### src/rtl/dmem_arbiter_pkg.sv
// Shared types and constants for the two-master data-memory arbiter.
// Holds word width, FSM encodings, master indices and the latched request.
package dmem_arbiter_pkg;

  localparam int WORD_W = 32;

  typedef enum logic {
    IDLE   = 1'b0,
    ACCESS = 1'b1
  } state_t;

  localparam logic M0 = 1'b0;
  localparam logic M1 = 1'b1;

  typedef struct packed {
    logic              who;
    logic              we;
    logic [3:0]        be;
    logic [WORD_W-1:0] addr;
    logic [WORD_W-1:0] wd;
  } txn_t;

endpackage

### src/rtl/dmem_arbiter_rr_pick2.sv
// Two-way round-robin pick: one-hot grant and the pointer to use next.
// A lone requester always wins; on a tie the pointer decides.
module rr_pick2
  import dmem_arbiter_pkg::*;
(
  input  logic [1:0] req,
  input  logic       ptr,
  output logic [1:0] gnt,
  output logic       ptr_nxt
);

  logic pick0;
  logic pick1;

  assign pick0 = req[0] && (!req[1] || ptr == M0);
  assign pick1 = req[1] && (!req[0] || ptr == M1);

  always_comb begin
    gnt     = 2'b00;
    ptr_nxt = ptr;
    unique case (1'b1)
      pick0: begin
        gnt     = 2'b01;
        ptr_nxt = M1;
      end
      pick1: begin
        gnt     = 2'b10;
        ptr_nxt = M0;
      end
      default: ;
    endcase
  end

endmodule

### src/rtl/dmem_arbiter.sv
// Arbitrates two masters onto one word-addressed data memory.
// Grant in IDLE, one ACCESS cycle, then a registered done pulse.
module dmem_arbiter
  import dmem_arbiter_pkg::*;
#(
  parameter int WIDTH = 12
) (
  input  logic              clk,
  input  logic              reset,
  input  logic              m0_req,
  input  logic              m0_we,
  input  logic [3:0]        m0_be,
  input  logic [WORD_W-1:0] m0_addr,
  input  logic [WORD_W-1:0] m0_wd,
  output logic              m0_gnt,
  output logic              m0_done,
  output logic              m0_err,
  output logic [WORD_W-1:0] m0_rdata,
  input  logic              m1_req,
  input  logic              m1_we,
  input  logic [3:0]        m1_be,
  input  logic [WORD_W-1:0] m1_addr,
  input  logic [WORD_W-1:0] m1_wd,
  output logic              m1_gnt,
  output logic              m1_done,
  output logic              m1_err,
  output logic [WORD_W-1:0] m1_rdata,
  output logic              mem_we,
  output logic [3:0]        mem_be,
  output logic [WORD_W-1:0] mem_addr,
  output logic [WORD_W-1:0] mem_wd,
  input  logic [WORD_W-1:0] mem_rd
);

  localparam logic [WORD_W-1:0] AMASK =
    (WORD_W'(1) << WIDTH) - WORD_W'(1);

  state_t            state;
  logic              ptr;
  txn_t              lat;
  txn_t              nxt;
  logic [1:0]        pick;
  logic              ptr_nxt;
  logic              idle_ok;
  logic              acc;
  logic              in_range;
  logic [WORD_W-1:0] rdata_nxt;

  rr_pick2 u_pick (
    .req     ({m1_req, m0_req}),
    .ptr     (ptr),
    .gnt     (pick),
    .ptr_nxt (ptr_nxt)
  );

  assign idle_ok = (state == IDLE) && !reset;
  assign m0_gnt  = idle_ok && pick[0];
  assign m1_gnt  = idle_ok && pick[1];

  // Reset in ACCESS must not reach memory, so it masks the drive too.
  assign acc      = (state == ACCESS) && !reset;
  assign in_range = (lat.addr >> WIDTH) == '0;

  assign mem_we   = acc && lat.we && in_range;
  assign mem_be   = acc ? lat.be : 4'd0;
  assign mem_addr = acc ? ((lat.addr & AMASK) >> 2) : '0;
  assign mem_wd   = acc ? lat.wd : '0;

  assign rdata_nxt = (in_range && !lat.we) ? mem_rd : '0;

  always_comb begin
    nxt = '0;
    if (pick[1])
      nxt = '{who: M1, we: m1_we, be: m1_be,
              addr: m1_addr, wd: m1_wd};
    else
      nxt = '{who: M0, we: m0_we, be: m0_be,
              addr: m0_addr, wd: m0_wd};
  end

  always_ff @(posedge clk) begin
    if (reset) begin
      state    <= IDLE;
      ptr      <= M0;
      lat      <= '0;
      m0_done  <= 1'b0;
      m0_err   <= 1'b0;
      m0_rdata <= '0;
      m1_done  <= 1'b0;
      m1_err   <= 1'b0;
      m1_rdata <= '0;
    end else begin
      m0_done  <= 1'b0;
      m0_err   <= 1'b0;
      m0_rdata <= '0;
      m1_done  <= 1'b0;
      m1_err   <= 1'b0;
      m1_rdata <= '0;
      unique case (state)
        IDLE: begin
          if (|pick) begin
            state <= ACCESS;
            ptr   <= ptr_nxt;
            lat   <= nxt;
          end
        end
        ACCESS: begin
          state <= IDLE;
          if (lat.who == M1) begin
            m1_done  <= 1'b1;
            m1_err   <= !in_range;
            m1_rdata <= rdata_nxt;
          end else begin
            m0_done  <= 1'b1;
            m0_err   <= !in_range;
            m0_rdata <= rdata_nxt;
          end
        end
      endcase
    end
  end

endmodule

### config.mk
export PLATFORM = ihp-sg13g2
export DESIGN_NAME = dmem_arbiter
export DESIGN_NICKNAME = d
export VERILOG_FILES = /design/src/rtl/dmem_arbiter_pkg.sv /design/src/rtl/dmem_arbiter_rr_pick2.sv /design/src/rtl/dmem_arbiter.sv
export SDC_FILE = /design/constraint.sdc
export NUM_CORES = 1
export LEC_CHECK = 0
export BUFFER_PORTS_ARGS = -buffer_cell sg13g2_buf_4
export CAP_MARGIN = 15
export CORE_MARGIN = 24
export CORE_UTILIZATION = 40
export CTS_CLUSTER_DIAMETER = 30
export DETAILED_ROUTE_END_ITERATION = 12
export PLACE_DENSITY = 0.74
export SLEW_MARGIN = 25
export SYNTH_ARGS = -nofsm -noshare
export SYNTH_HDL_FRONTEND = slang
export SYNTH_SLANG_ARGS = --single-unit
export TNS_END_PERCENT = 50
### constraint.sdc
create_clock -name clk -period 3 [get_ports clk]
set_input_delay 0.3 -clock clk [delete_from_list [all_inputs] [get_ports clk]]
set_output_delay 0.3 -clock clk [all_outputs]
set_load 0.01 [all_outputs]
* After elaboration in Yosys (flattened, before gate mapping)
Cells that the tools add are included.
Operators by class: multiplexer cells 11, bitwise gates (word level) 3, reduce and logical (&&, ||, !) cells 24
Operators with widths (count):
- 70-bit 2-to-1 mux | 1
- 32-bit 2-to-1 mux | 2
- 32-bit logical NOT | 1
- 10-bit 2-to-1 mux | 1
- 1-bit logical AND | 9
- 3-bit OR reduction | 2
- 1-bit logical NOT | 5
- 4-bit 2-to-1 mux | 1
- 1-bit one-hot mux with 2 select lines | 2
- 2-bit one-hot mux with 2 select lines | 1
- 2-bit OR reduction | 2
- 1-bit 2-to-1 mux | 3
- 1-bit NOT | 3
- 3-bit AND reduction | 1
- 1-bit logical OR | 2
- 2-bit AND reduction | 1
- 2-bit nonzero test | 1
Word-level totals: register bits after elaboration 140, input port bits 174, output and inout port bits 139

* Depth between registers and ports, before layout
Gate-level depths: netlist of run 1.
depth in word-level cells 7, gate-level depth with buffers 7, depth with buffers taken out 4

* Hierarchy
A second synthesis of run 1 with hierarchy kept.
Unflattened totals: cells, all modules 687, area, all modules 13573.5 um^2
By module, submodules not included:
- dmem_arbiter | times used 1, cells an instance 681, area an instance 13526.4 um^2, seq. area each 6760.5 um^2
- rr_pick2 | times used 1, cells an instance 6, area an instance 47.2 um^2, seq. area each 0.0 um^2

* Least setup slack after synthesis of run 1
OpenSTA, ideal clock, no wires.
kind input to output, start in m0_req, end out m1_gnt, arrival 0.871 ns, path slack 1.829 ns, cell stages on the path 6, path buffers 3, path through nand2b_1 > and3_1 > buf_2 > buf_8 > buf_2 > nor2b_1
On the way: word-level cells in the longest chain between the ends 5, elaborated cells between the ends (all ways) 6, classes of those cells 1 x mux; 5 x reduce/logical
Ends and longest elaborated chain:
- start, declared | RTL line dmem_arbiter.sv:10 | input logic m0_req,
- 1-bit logical NOT | RTL line dmem_arbiter_rr_pick2.sv:16 | assign pick1 = req[1] && (!req[0] || ptr == M1);
- 1-bit logical OR | RTL line dmem_arbiter_rr_pick2.sv:16
- 1-bit logical AND | RTL line dmem_arbiter_rr_pick2.sv:16
- 2-bit one-hot mux with 2 select lines (*) | RTL line dmem_arbiter_rr_pick2.sv:21 | unique case (1'b1)
- 1-bit logical AND (*) | RTL line dmem_arbiter.sv:58 | assign m1_gnt = idle_ok && pick[1];
- end, declared | RTL line dmem_arbiter.sv:24 | output logic m1_gnt,
Every way passes the cells marked *; elsewhere a longest branch is shown, timed or not.

* Worst setup path in the final report of run 1
start reg state, end out mem_wd[14]
On the way: word-level cells in the longest chain between the ends 2
Ends and longest elaborated chain:
- start, declared | RTL line dmem_arbiter.sv:38 | state_t state;
- start signal, assigned | RTL line dmem_arbiter.sv:83 | state <= IDLE;
- start signal, assigned | RTL line dmem_arbiter.sv:102 | state <= ACCESS;
- start signal, assigned | RTL line dmem_arbiter.sv:108 | state <= IDLE;
- 1-bit logical AND | RTL line dmem_arbiter.sv:61 | assign acc = (state == ACCESS) && !reset;
- 32-bit 2-to-1 mux | RTL line dmem_arbiter.sv:67 | assign mem_wd = acc ? lat.wd : '0;
- end, declared | RTL line dmem_arbiter.sv:31 | output logic [WORD_W-1:0] mem_wd,
No other way between the ends.

==> reports/results.tsv, run 1 <==
stage	metric	value	unit
route	post-route antenna net violation count	0	
floorplanning	core area	27200	um^2
sta	Slew @ Worst Pin	0.372	ns
run	max-capacitance violation count	0	
final_layout	area grow syn2layout	58.6	%
grt	initial antenna violation count	0	
floorplanning	n_taps	0	
clock_tree	cts hold-fix bufs	0	
pwr	PwrDens	295	nW/um^2
outcome	failing checks	fanout limit	
sta	final setup margin	1.12	ns
logic_synthesis	Seq cells post-synth	138	
floorplanning	Rows	43	
worst_setup_path	R2R Path End	m0_rdata[24]	
floorplanning	Die W	215	um
sta	Post-Route Setup TNS	0	ns
final_layout	register area	6760	um^2
worst_setup_path	Crit Path Class	reg2out	
clock_tree	H-tree levels	5	
logic_synthesis	Yosys top cell area share	60.4	%
worst_setup_path	Setup crit start kind	register	
route	1st-pass router iterations	4	
sta	RSZ-0062 raised after global routing	no	
clock_tree	CTS Buf Count	49	
route	Residual DRC	0	
pwr	Leakage	740	nW
grt	vias in the first global route	5913	
sta	Worst Skew	0.00861	ns
placement	Port Buffers	286	
worst_setup_path	origin of the critical flop-to-flop path	lat[58]	
placement	DPL Wire Length	25.7	mm
route	Routed WL	31.1	mm
final_layout	Antenna Cells	0	
min_path	Hold Path Depth	2	
clock_tree	Worst-path clk slew	0.03	ns
sta	max-fanout violation count	1	
clock_tree	root buffer cell	buf_8	
pwr	final total power	5.24	mW
logic_synthesis	cell count after synthesis	590	
logic_synthesis	Synth Flop Type	dfrbpq_1	
clock_tree	CTS tree	done	
worst_setup_path	CP arrival	1.58	ns
outcome	status	finished with violations	
logic_synthesis	Mean Syn Cell Area	19.0	um^2
logic_synthesis	Seq/Total Area, Yosys	60.4	%
grt	GRT Resource Usage Total	8.82	%
worst_setup_path	R2R depth	7	
final_layout	share of cells above drive strength 1	33.6	%
grt	GRT overflow	0	
sta	crit share post-route	62.5	%
pwr	Max VDD drop	4.14	mV
clock_tree	Max Buffers Root-to-Sink	3	
worst_setup_path	Reg2Reg Setup Slack	1.29	ns
worst_setup_path	Worst Path Required	2.70	ns
logic_synthesis	most instantiated cells after synthesis	138 x dfrbpq_1, 70 x a21oi_1, 69 x nand2_1	
worst_setup_path	Worst Setup End Kind	output port	
logic_synthesis	Yosys top cell by area	dfrbpq_1	
sta	Slew Viols, Final	0	
route	drt initial violations	209	
final_layout	Multi-input gate area	3580	um^2
sta	fmax	0.533	GHz
floorplanning	num ports	313	
clock_tree	Gates resized, CTS repair	0	
placement	Place WS	1.29	ns
sta	Final Hold Viols	0	
floorplanning	initial core utilization	41.3	%
grt	pin count of the biggest net entering global routing	17	
clock_tree	TritonCTS Sinks	138	
min_path	Min-Delay Endpoint	lat[64]	
min_path	Hold Crit Start	reset	
logic_synthesis	Syn. warnings	1	
floorplanning	die height	215	um
final_layout	Nets	1255	
floorplanning	DIE AREA	46400	um^2
grt	first-pass GRT wire length	44.5	mm
placement	RePlAce Congestion	0.599	
route	WL per Instance	28.5	um
worst_setup_path	Worst Path Max Fanout	8	
logic_synthesis	Cell variety after synth	24	
logic_synthesis	synthesized area	11200	um^2
route	Via density	4.86	
logic_synthesis	dominant cells by area after synthesis	dfrbpq_1 60%, a22oi_1 6.5%, a21oi_1 5.7%	
clock_tree	later-pin clock latency in the skew report	0.37	ns
sta	final setup vio count	0	
final_layout	FILL cells	1334	
min_path	Hold Crit Class	in2reg	
sta	Max transition margin	85.2	%
logic_synthesis	most frequent cell after synthesis	dfrbpq_1	
sta	fin crit period	1.88	ns
route	Vias	5297	
clock_tree	postcts setup bufs	0	
## cells by family after synthesis
logic type | count (synthesis) | synth area share (%)
buf+inv | 81 | 7.53
flops | 138 | 60.4
simple gates | 231 | 19.7
other cells | 2 | 0.130
compound gates | 138 | 12.2
## sequential cells by signal (all words and copies together), names as in the netlist
| register | count |
|---|---|
| lat | 68 |
| m1_err | 1 |
| m0_err | 1 |
| ptr | 1 |
| m0_rdata | 32 |
| m1_rdata | 32 |
| m1_done | 1 |
| state | 1 |
| m0_done | 1 |
## routing by layer
metal	up-vias	wire length (um)	share of wire, %	GRT usage (%)
Metal5	-	0	0	0
Metal4	0	241	0.78	0
Metal3	39	15200	49	15.6
Metal2	2306	15600	50	20.1
Metal1	2952	-	-	-
## worst max-delay path by stage
| stage | start | cells after the start | endpoint |
|---|---|---|---|
| 6_report | state | 7 | mem_wd[14] |
| 5_1_grt | state | 7 | mem_wd[18] |
| 4_1_cts | state | 7 | mem_wd[14] |
| 3_5_place_dp | m0_req | 8 | lat[9] |
| 3_3_place_gp | m0_req | 8 | lat[27] |
| 2_1_floorplan | m0_req | 6 | m1_gnt |
## area by class of cell
type                    count  area share [%]
clock buffers              49            8.47
repair buffers            360            26.4
flip-flops and latches    138            38.0
clock inverters            10           0.306
tie cells                 160            6.54
multi-input cells         369            20.2
inverters                   3          0.0919
## worst max-delay path, cell delays in order (launching register included)
cell      delay [ns]
dfrbpq_1        0.18
nor2b_2         0.14
buf_1           0.16
buf_1           0.15
buf_1           0.16
buf_1           0.19
and2_1          0.14
buf_4           0.10
## stage by stage
stage | util, % | instances | hold slack, ns | area [um^2]
after floorplan | - | 748 | 0.268 | 12300
after global placement | 59.7 | 1030 | 0.279 | 16200
after detailed placement | 59.7 | 1030 | 0.285 | 16200
after CTS | 65.4 | 1089 | 0.0807 | 17800
after global routing | 65.4 | 1089 | 0.0712 | 17800
final | 65.4 | 1089 | 0.0929 | 17800
## power breakdown
group / switching [mW] / internal [mW] / total [mW]
clock network: 0.653 / 1.59 / 2.24
registers: 0.0234 / 2.59 / 2.61
logic: 0.192 / 0.195 / 0.388
total: 0.869 / 4.37 / 5.24
## placed cells by master (no fill, tap or decap), types with 36 or more instances in the layout
master,Yosys,layout
nor3_1,37,37
buf_4,5,286
nand2b_1,36,36
a21oi_1,70,70
and2_1,48,48
nand2_1,69,69
buf_1,45,74
tiehi,1,138
dfrbpq_1,138,138
a22oi_1,67,67
Power figures use the tool's default switching activity.
==> inputs of run 2 (changes only) <==
==> constraint.sdc (replaced) <==
create_clock -name clk -period 1.8 [get_ports clk]
set_input_delay 0.18 -clock clk [delete_from_list [all_inputs] [get_ports clk]]
set_output_delay 0.18 -clock clk [all_outputs]
set_load 0.01 [all_outputs]
==> run 2 against run 1 <==
  * Sequential share of layout area down 1.4 points
  * Sequential power rose by 67%
  * Global-route usage increased by 0.50 points
  * Highest routed layer is now Metal5
  * Wire length is 5.0% higher
  * Combinational power increased by 85%
  * Setup slack got worse by 0.90 ns
  * Largest cell class unchanged
  * Register-to-register slack lost 0.80 ns
  * The flow still finishes with violations (fanout limit)
  * Via count is 5.9% higher
  * Design area is 3.7% higher
  * Clock-buffer cell count is the same
  * Clock power grew 68%
==> reports/results.tsv, run 2 (same netlist as run 1, synthesis figures left out) <==
stage	metric	value	unit	change
sta	Slew @ Worst Pin	0.408	ns	+0.0357 ns
final_layout	Final Core Density	67.9	%	+2.4 points
final_layout	Antenna Cells	0		unchanged
clock_tree	root buffer cell	buf_8		
sta	RSZ-0062 raised after global routing	no		
sta	Post-Route Setup TNS	0	ns	unchanged
route	post-route antenna net violation count	0		unchanged
pwr	Sw Ratio	17.0	%	+0.36 points
floorplanning	Rows	43		unchanged
pwr	final total power	8.83	mW	+68%
sta	max-fanout violation count	1		unchanged
final_layout	max reg flops	68		unchanged
pwr	share of power burned in registers	49.3	%	-0.5 points
final_layout	most common cell after layout, fill and taps aside	buf_4		
grt	Metal2 Use GR	22.1	%	+2.0 points
floorplanning	num ports	313		unchanged
worst_setup_path	Crit Path Class	in2out		
pwr	PwrDens	479	nW/um^2	+62%
pwr	Leakage	713	nW	-3.6%
grt	GRT Resource Usage Total	9.32	%	+0.50 points
final_layout	largest registers	lat x68, m0_rdata x32, m1_rdata x32		
final_layout	final cell count without fillers	1136		+4.3%
route	Vias	5612		+5.9%
final_layout	area grow syn2layout	64.5	%	
grt	first-pass GRT wire length	47.1	mm	+5.9%
sta	Worst Skew	0.0128	ns	+0.00420 ns
worst_setup_path	Worst Path Max Fanout	8		unchanged
placement	RePlAce Congestion	0.599		about the same
sta	Final Hold Viols	0		unchanged
floorplanning	initial core utilization	41.3	%	unchanged
clock_tree	Worst-path clk slew	0.02	ns	about the same
grt	vias in the first global route	6233		+5.4%
clock_tree	Max Buffers Root-to-Sink	3		unchanged
route	1st-pass router iterations	4		unchanged
route	WL per Instance	28.7	um	+0.68%
placement	Port Buffers	286		unchanged
final_layout	Largest Register	lat		
clock_tree	later-pin clock latency in the skew report	0.37	ns	about the same
grt	gr busiest metal	Metal2		
pwr	Max VDD drop	10.3	mV	+150%
clock_tree	TritonCTS Sinks	138		unchanged
floorplanning	n_taps	0		unchanged
clock_tree	CTS tree	done		
route	Via density	4.94		+1.6%
floorplanning	DIE AREA	46400	um^2	unchanged
final_layout	share of cells above drive strength 1	32.8	%	-0.77 points
pwr	logic gate share of total power	8.1	%	+0.7 points
grt	GRT overflow	0		unchanged
floorplanning	die height	215	um	unchanged
pwr	cell internal pwr	7.33	mW	+68%
sta	fmax	0.634	GHz	
grt	initial antenna violation count	0		unchanged
clock_tree	H-tree levels	5		unchanged
sta	Slew Viols, Final	0		unchanged
min_path	Hold Crit Class	in2reg		
placement	Placed Cells	1042		+1.2%
grt	GRT Metal3 Usage	15.9	%	+0.21 points
route	Residual DRC	0		unchanged
sta	fin crit period	1.58	ns	
worst_setup_path	Worst Path Required	1.62	ns	-1.08 ns
final_layout	Nets	1302		+3.7%
pwr	Switch Pwr	1.50	mW	+72%
sta	crit share post-route	87.6	%	
route	drt initial violations	215		+2.9%
grt	pin count of the biggest net entering global routing	17		unchanged
outcome	status	finished with violations		
sta	Max transition margin	83.7	%	-1.4 points
outcome	failing checks	fanout limit		
pwr	clock share of power	42.6	%	-0.2 points
placement	DPL Wire Length	25.9	mm	+0.64%
floorplanning	core area	27200	um^2	unchanged
final_layout	FILL cells	1259		-5.6%
worst_setup_path	CP arrival	1.40	ns	-0.18 ns
floorplanning	Die W	215	um	unchanged
grt	GR Util Metal4	0	%	unchanged
clock_tree	CTS Buf Count	49		unchanged
run	max-capacitance violation count	0		unchanged
worst_setup_path	Worst Setup End Kind	output port		
final_layout	most frequent cells in the layout	287 x buf_4, 138 x dfrbpq_1, 138 x tiehi		
route	Routed WL	32.7	mm	+5.0%
worst_setup_path	Setup crit start kind	input port		
sta	final setup vio count	0		unchanged
[run 2: changes by cell type in the layout (fill, tap and decap cells not counted)]
| cell | previous run | this run |
|---|---|---|
| buf_4 | 286 | 287 |
| buf_2 | 0 | 5 |
| nand2b_1 | 36 | 35 |
| dlygate4sd3_1 | 0 | 33 |
| buf_1 | 74 | 82 |
| nand2b_2 | 0 | 1 |
[run 2: final cells by class]
type | count | area [um^2] | share of cell area [%]
clock buffers | 49 | 1500 | 8.16
tie cells | 160 | 1160 | 6.30
clock inverters | 10 | 54.4 | 0.295
multi-input cells | 369 | 3590 | 19.5
repair buffers | 407 | 5350 | 29.0
inverters | 3 | 16.3 | 0.0886
flip-flops and latches | 138 | 6760 | 36.7
[run 2: critical path, cell delays in order]
cell and delay, ns:
dlygate4sd3_1 0.37, buf_4 0.11, nor2b_2 0.07, buf_2 0.14, buf_1 0.12, buf_1 0.16
and2_1 0.14, buf_4 0.10
[run 2: what timing repair did]
item,in CTS,in global routing
hold endpoints to repair,61,0
gates resized for setup,0,1
endpoints found under the setup margin,0,9
setup buffers,0,2
hold buffers,33,0
[run 2: worst paths after layout]
check,startpoint,to,slack [ns],depth (start not counted)
max,reset,mem_wd[20],0.22,8
min,m1_wd[9],lat[9],0.03,3
min reg2reg,lat[19],lat[19],0.29,2
max reg2reg,lat[58],m0_rdata[8],0.49,6
[run 2: power by group through the flow]
stage          Combinational, mW  Sequential [mW]  Clock, mW
3_5_place_dp               0.649             4.38          0
6_report                   0.716             4.35       3.76
3_3_place_gp               0.640             4.38          0
4_1_cts                    0.701             4.35       3.79
2_1_floorplan              0.356             4.37          0
5_1_grt                    0.785             4.36       3.98
[run 2: per-stage QoR]
stage	cell area, um^2	setup slack [ns]	hold slack [ns]
global route	18400	0.0739	0.00944
CTS	18400	0.0523	0.0116
floorplan	12300	0.760	0.268
global placement	16300	0.433	0.280
finish	18400	0.223	0.0310
detailed placement	16300	0.438	0.285
[run 2: metal layers]
metal | share of wire (%) | wire (um)
Metal5 | 0.043 | 14
Metal4 | 0.84 | 273
Metal3 | 48 | 15600
Metal2 | 51 | 16800
==> inputs of run 3 (changes only) <==
--- a/config.mk
+++ b/config.mk
@@ -7,11 +7,13 @@
 export LEC_CHECK = 0
 export BUFFER_PORTS_ARGS = -buffer_cell sg13g2_buf_4
 export CAP_MARGIN = 15
+export CELL_PAD_IN_SITES_DETAIL_PLACEMENT = 1
+export CELL_PAD_IN_SITES_GLOBAL_PLACEMENT = 1
 export CORE_MARGIN = 24
-export CORE_UTILIZATION = 40
+export CORE_UTILIZATION = 37
 export CTS_CLUSTER_DIAMETER = 30
 export DETAILED_ROUTE_END_ITERATION = 12
-export PLACE_DENSITY = 0.74
+export PLACE_DENSITY = 0.85
 export SLEW_MARGIN = 25
 export SYNTH_ARGS = -nofsm -noshare
 export SYNTH_HDL_FRONTEND = slang
==> run 3 against run 2 <==
  * The run still ends with fanout limit unresolved
  * Combinational power grew 3.6%
  * Non-clock buffer count is 7 lower
  * Clock skew shrank 0.0040 ns
  * Wire length is 14% higher
  * Sequential power is essentially flat
  * Critical path depth decreased by 1
  * Cell count is 0.62% lower
  * Global-route usage grew 0.68 points
  * Critical path type unchanged
  * Critical endpoint is now mem_wd[19]
  * Largest cell class unchanged
==> reports/results.tsv, run 3 (same netlist as run 1, synthesis figures left out) <==
stage	metric	value	unit	change
outcome	status	finished with violations		
outcome	failing checks	fanout limit		
floorplanning	initial core utilization	37.9	%	-3.4 points
sta	RSZ-0062 raised after global routing	no		
placement	Place WS	0.370	ns	-0.0680 ns
placement	Port Buffers	286		unchanged
route	DR WL Metal4	325	um	+19%
floorplanning	DIE AREA	49300	um^2	+6.3%
sta	max-fanout violation count	1		unchanged
grt	initial antenna violation count	0		unchanged
clock_tree	Max Buffers Root-to-Sink	3		unchanged
route	post-route antenna net violation count	0		unchanged
pwr	Max VDD drop	27.2	mV	+160%
clock_tree	CTS tree	done		
clock_tree	Worst-path clk slew	0.02	ns	about the same
pwr	Leakage	748	nW	+4.9%
clock_tree	cts hold-fix bufs	33		unchanged
grt	GRT Resource Usage Total	10.0	%	+0.68 points
final_layout	Antenna Cells	0		unchanged
clock_tree	root buffer cell	buf_8		
clock_tree	CTS Buf Count	49		unchanged
route	Residual DRC	0		unchanged
worst_setup_path	origin of the critical flop-to-flop path	lat[50]		
final_layout	max reg flops	68		unchanged
pwr	PwrDens	484	nW/um^2	+0.99%
worst_setup_path	Worst Setup End Kind	output port		
route	Metal3 WL	16.5	mm	+6.1%
final_layout	area grow syn2layout	64.3	%	
clock_tree	TritonCTS Sinks	138		unchanged
worst_setup_path	Worst Path Max Fanout	8		unchanged
sta	Slew @ Worst Pin	0.397	ns	-0.0102 ns
clock_tree	postcts setup bufs	0		unchanged
sta	Final Hold Viols	0		unchanged
sta	Max transition margin	84.2	%	+0.41 points
route	1st-pass router iterations	4		unchanged
worst_setup_path	Crit Path Class	in2out		
route	Metal2 Routed Length	20.3	mm	+21%
final_layout	most common cell after layout, fill and taps aside	buf_4		
clock_tree	later-pin clock latency in the skew report	0.38	ns	about the same
sta	Slew Viols, Final	0		unchanged
clock_tree	Gates resized, CTS repair	0		unchanged
grt	first-pass GRT wire length	53.3	mm	+13%
grt	GRT overflow	0		unchanged
floorplanning	n_taps	0		unchanged
sta	final setup vio count	0		unchanged
sta	final setup margin	0.151	ns	-0.0716 ns
sta	fmax	0.607	GHz	-4.3%
pwr	logic gate share of total power	8.3	%	+0.2 points
min_path	Hold Crit Start	m1_wd[18]		
worst_setup_path	Setup crit start kind	input port		
route	Via density	5.02		+1.7%
placement	RePlAce Congestion	0.603		+0.70%
final_layout	most frequent cells in the layout	288 x buf_4, 138 x dfrbpq_1, 138 x tiehi		
pwr	cell internal pwr	7.34	mW	about the same
grt	vias in the first global route	6453		+3.5%
floorplanning	die height	222	um	+3.1%
final_layout	share of cells above drive strength 1	33.2	%	+0.38 points
route	Routed WL	37.1	mm	+14%
clock_tree	H-tree levels	5		unchanged
final_layout	Largest Register	lat		
grt	pin count of the biggest net entering global routing	17		unchanged
sta	crit share post-route	91.6	%	+4.0 points
route	Vias	5671		+1.1%
floorplanning	core area	29600	um^2	+8.9%
pwr	final total power	8.90	mW	+0.82%
worst_setup_path	CP arrival	1.47	ns	+0.07 ns
final_layout	largest registers	lat x68, m0_rdata x32, m1_rdata x32		
route	drt initial violations	275		+28%
sta	Worst Skew	0.00885	ns	-0.00397 ns
pwr	Sw Ratio	17.6	%	+0.64 points
placement	DPL Wire Length	28.4	mm	+9.6%
pwr	share of power burned in registers	48.9	%	-0.4 points
sta	Post-Route Setup TNS	0	ns	unchanged
pwr	clock share of power	42.8	%	+0.2 points
floorplanning	Die W	222	um	+3.1%
run	max-capacitance violation count	0		unchanged
worst_setup_path	Worst Path Required	1.62	ns	about the same
final_layout	Nets	1295		-0.54%
route	WL per Instance	32.9	um	+14%
floorplanning	num ports	313		unchanged
worst_setup_path	crit path from	reset		
pwr	Switch Pwr	1.57	mW	+4.6%
floorplanning	Rows	45		+4.7%
min_path	Hold Crit Class	in2reg		
sta	fin crit period	1.65	ns	+0.0716 ns
run 3: cell types whose count changed in the layout (fill, tap and decap cells not counted), sizes merged:
cell and change:
buf -7
run 3: path summary, 6_finish.rpt:
path / end / slack [ns] / cells after the start
setup / recovery: mem_wd[19] / 0.15 / 7
hold / removal: lat[18] / 0.02 / 3
hold reg to reg: lat[29] / 0.29 / 2
setup reg to reg: m1_rdata[28] / 0.37 / 6
run 3: final cells by class:
| cell class | count | area (um^2) |
|---|---|---|
| clock buffer | 49 | 1500 |
| clock inverter | 10 | 54.4 |
| fill | 1859 | 11200 |
| inverter | 3 | 16.3 |
| multi-input combinational | 369 | 3580 |
| sequential | 138 | 6760 |
| tie | 160 | 1160 |
| timing repair buffer | 400 | 5320 |
run 3: power by group through the flow:
stage	Clock [mW]	Sequential, mW	Combinational (mW)
2_1_floorplan	0	4.37	0.356
3_3_place_gp	0	4.38	0.653
3_5_place_dp	0	4.38	0.671
4_1_cts	3.82	4.35	0.727
5_1_grt	4.00	4.36	0.814
6_report	3.81	4.35	0.742
run 3: stage by stage:
step / utilization, % / cells / hold WS [ns] / cell area [um^2]
after floorplan: - / 748 / 0.268 / 12300
after global placement: 55.2 / 1037 / 0.280 / 16300
after detailed placement: 55.2 / 1037 / 0.282 / 16300
after CTS: 62.3 / 1129 / 0.0178 / 18400
after global routing: 62.3 / 1129 / 0.00483 / 18400
final: 62.3 / 1129 / 0.0196 / 18400
run 3: worst max-delay path, stage by stage:
cell and delay, ns:
dlygate4sd3_1 0.37, buf_4 0.10, nor2b_2 0.15, buf_1 0.23
buf_1 0.20, and2_1 0.13, buf_4 0.09
run 3: routing by layer:
layer / global-route usage [%] / part of all wire, % / vias to the layer above
Metal5: 0 / 0 / -
Metal4: 0 / 0.88 / 0
Metal3: 15.8 / 44 / 55
Metal2: 25.2 / 55 / 2579
Metal1: - / - / 3037
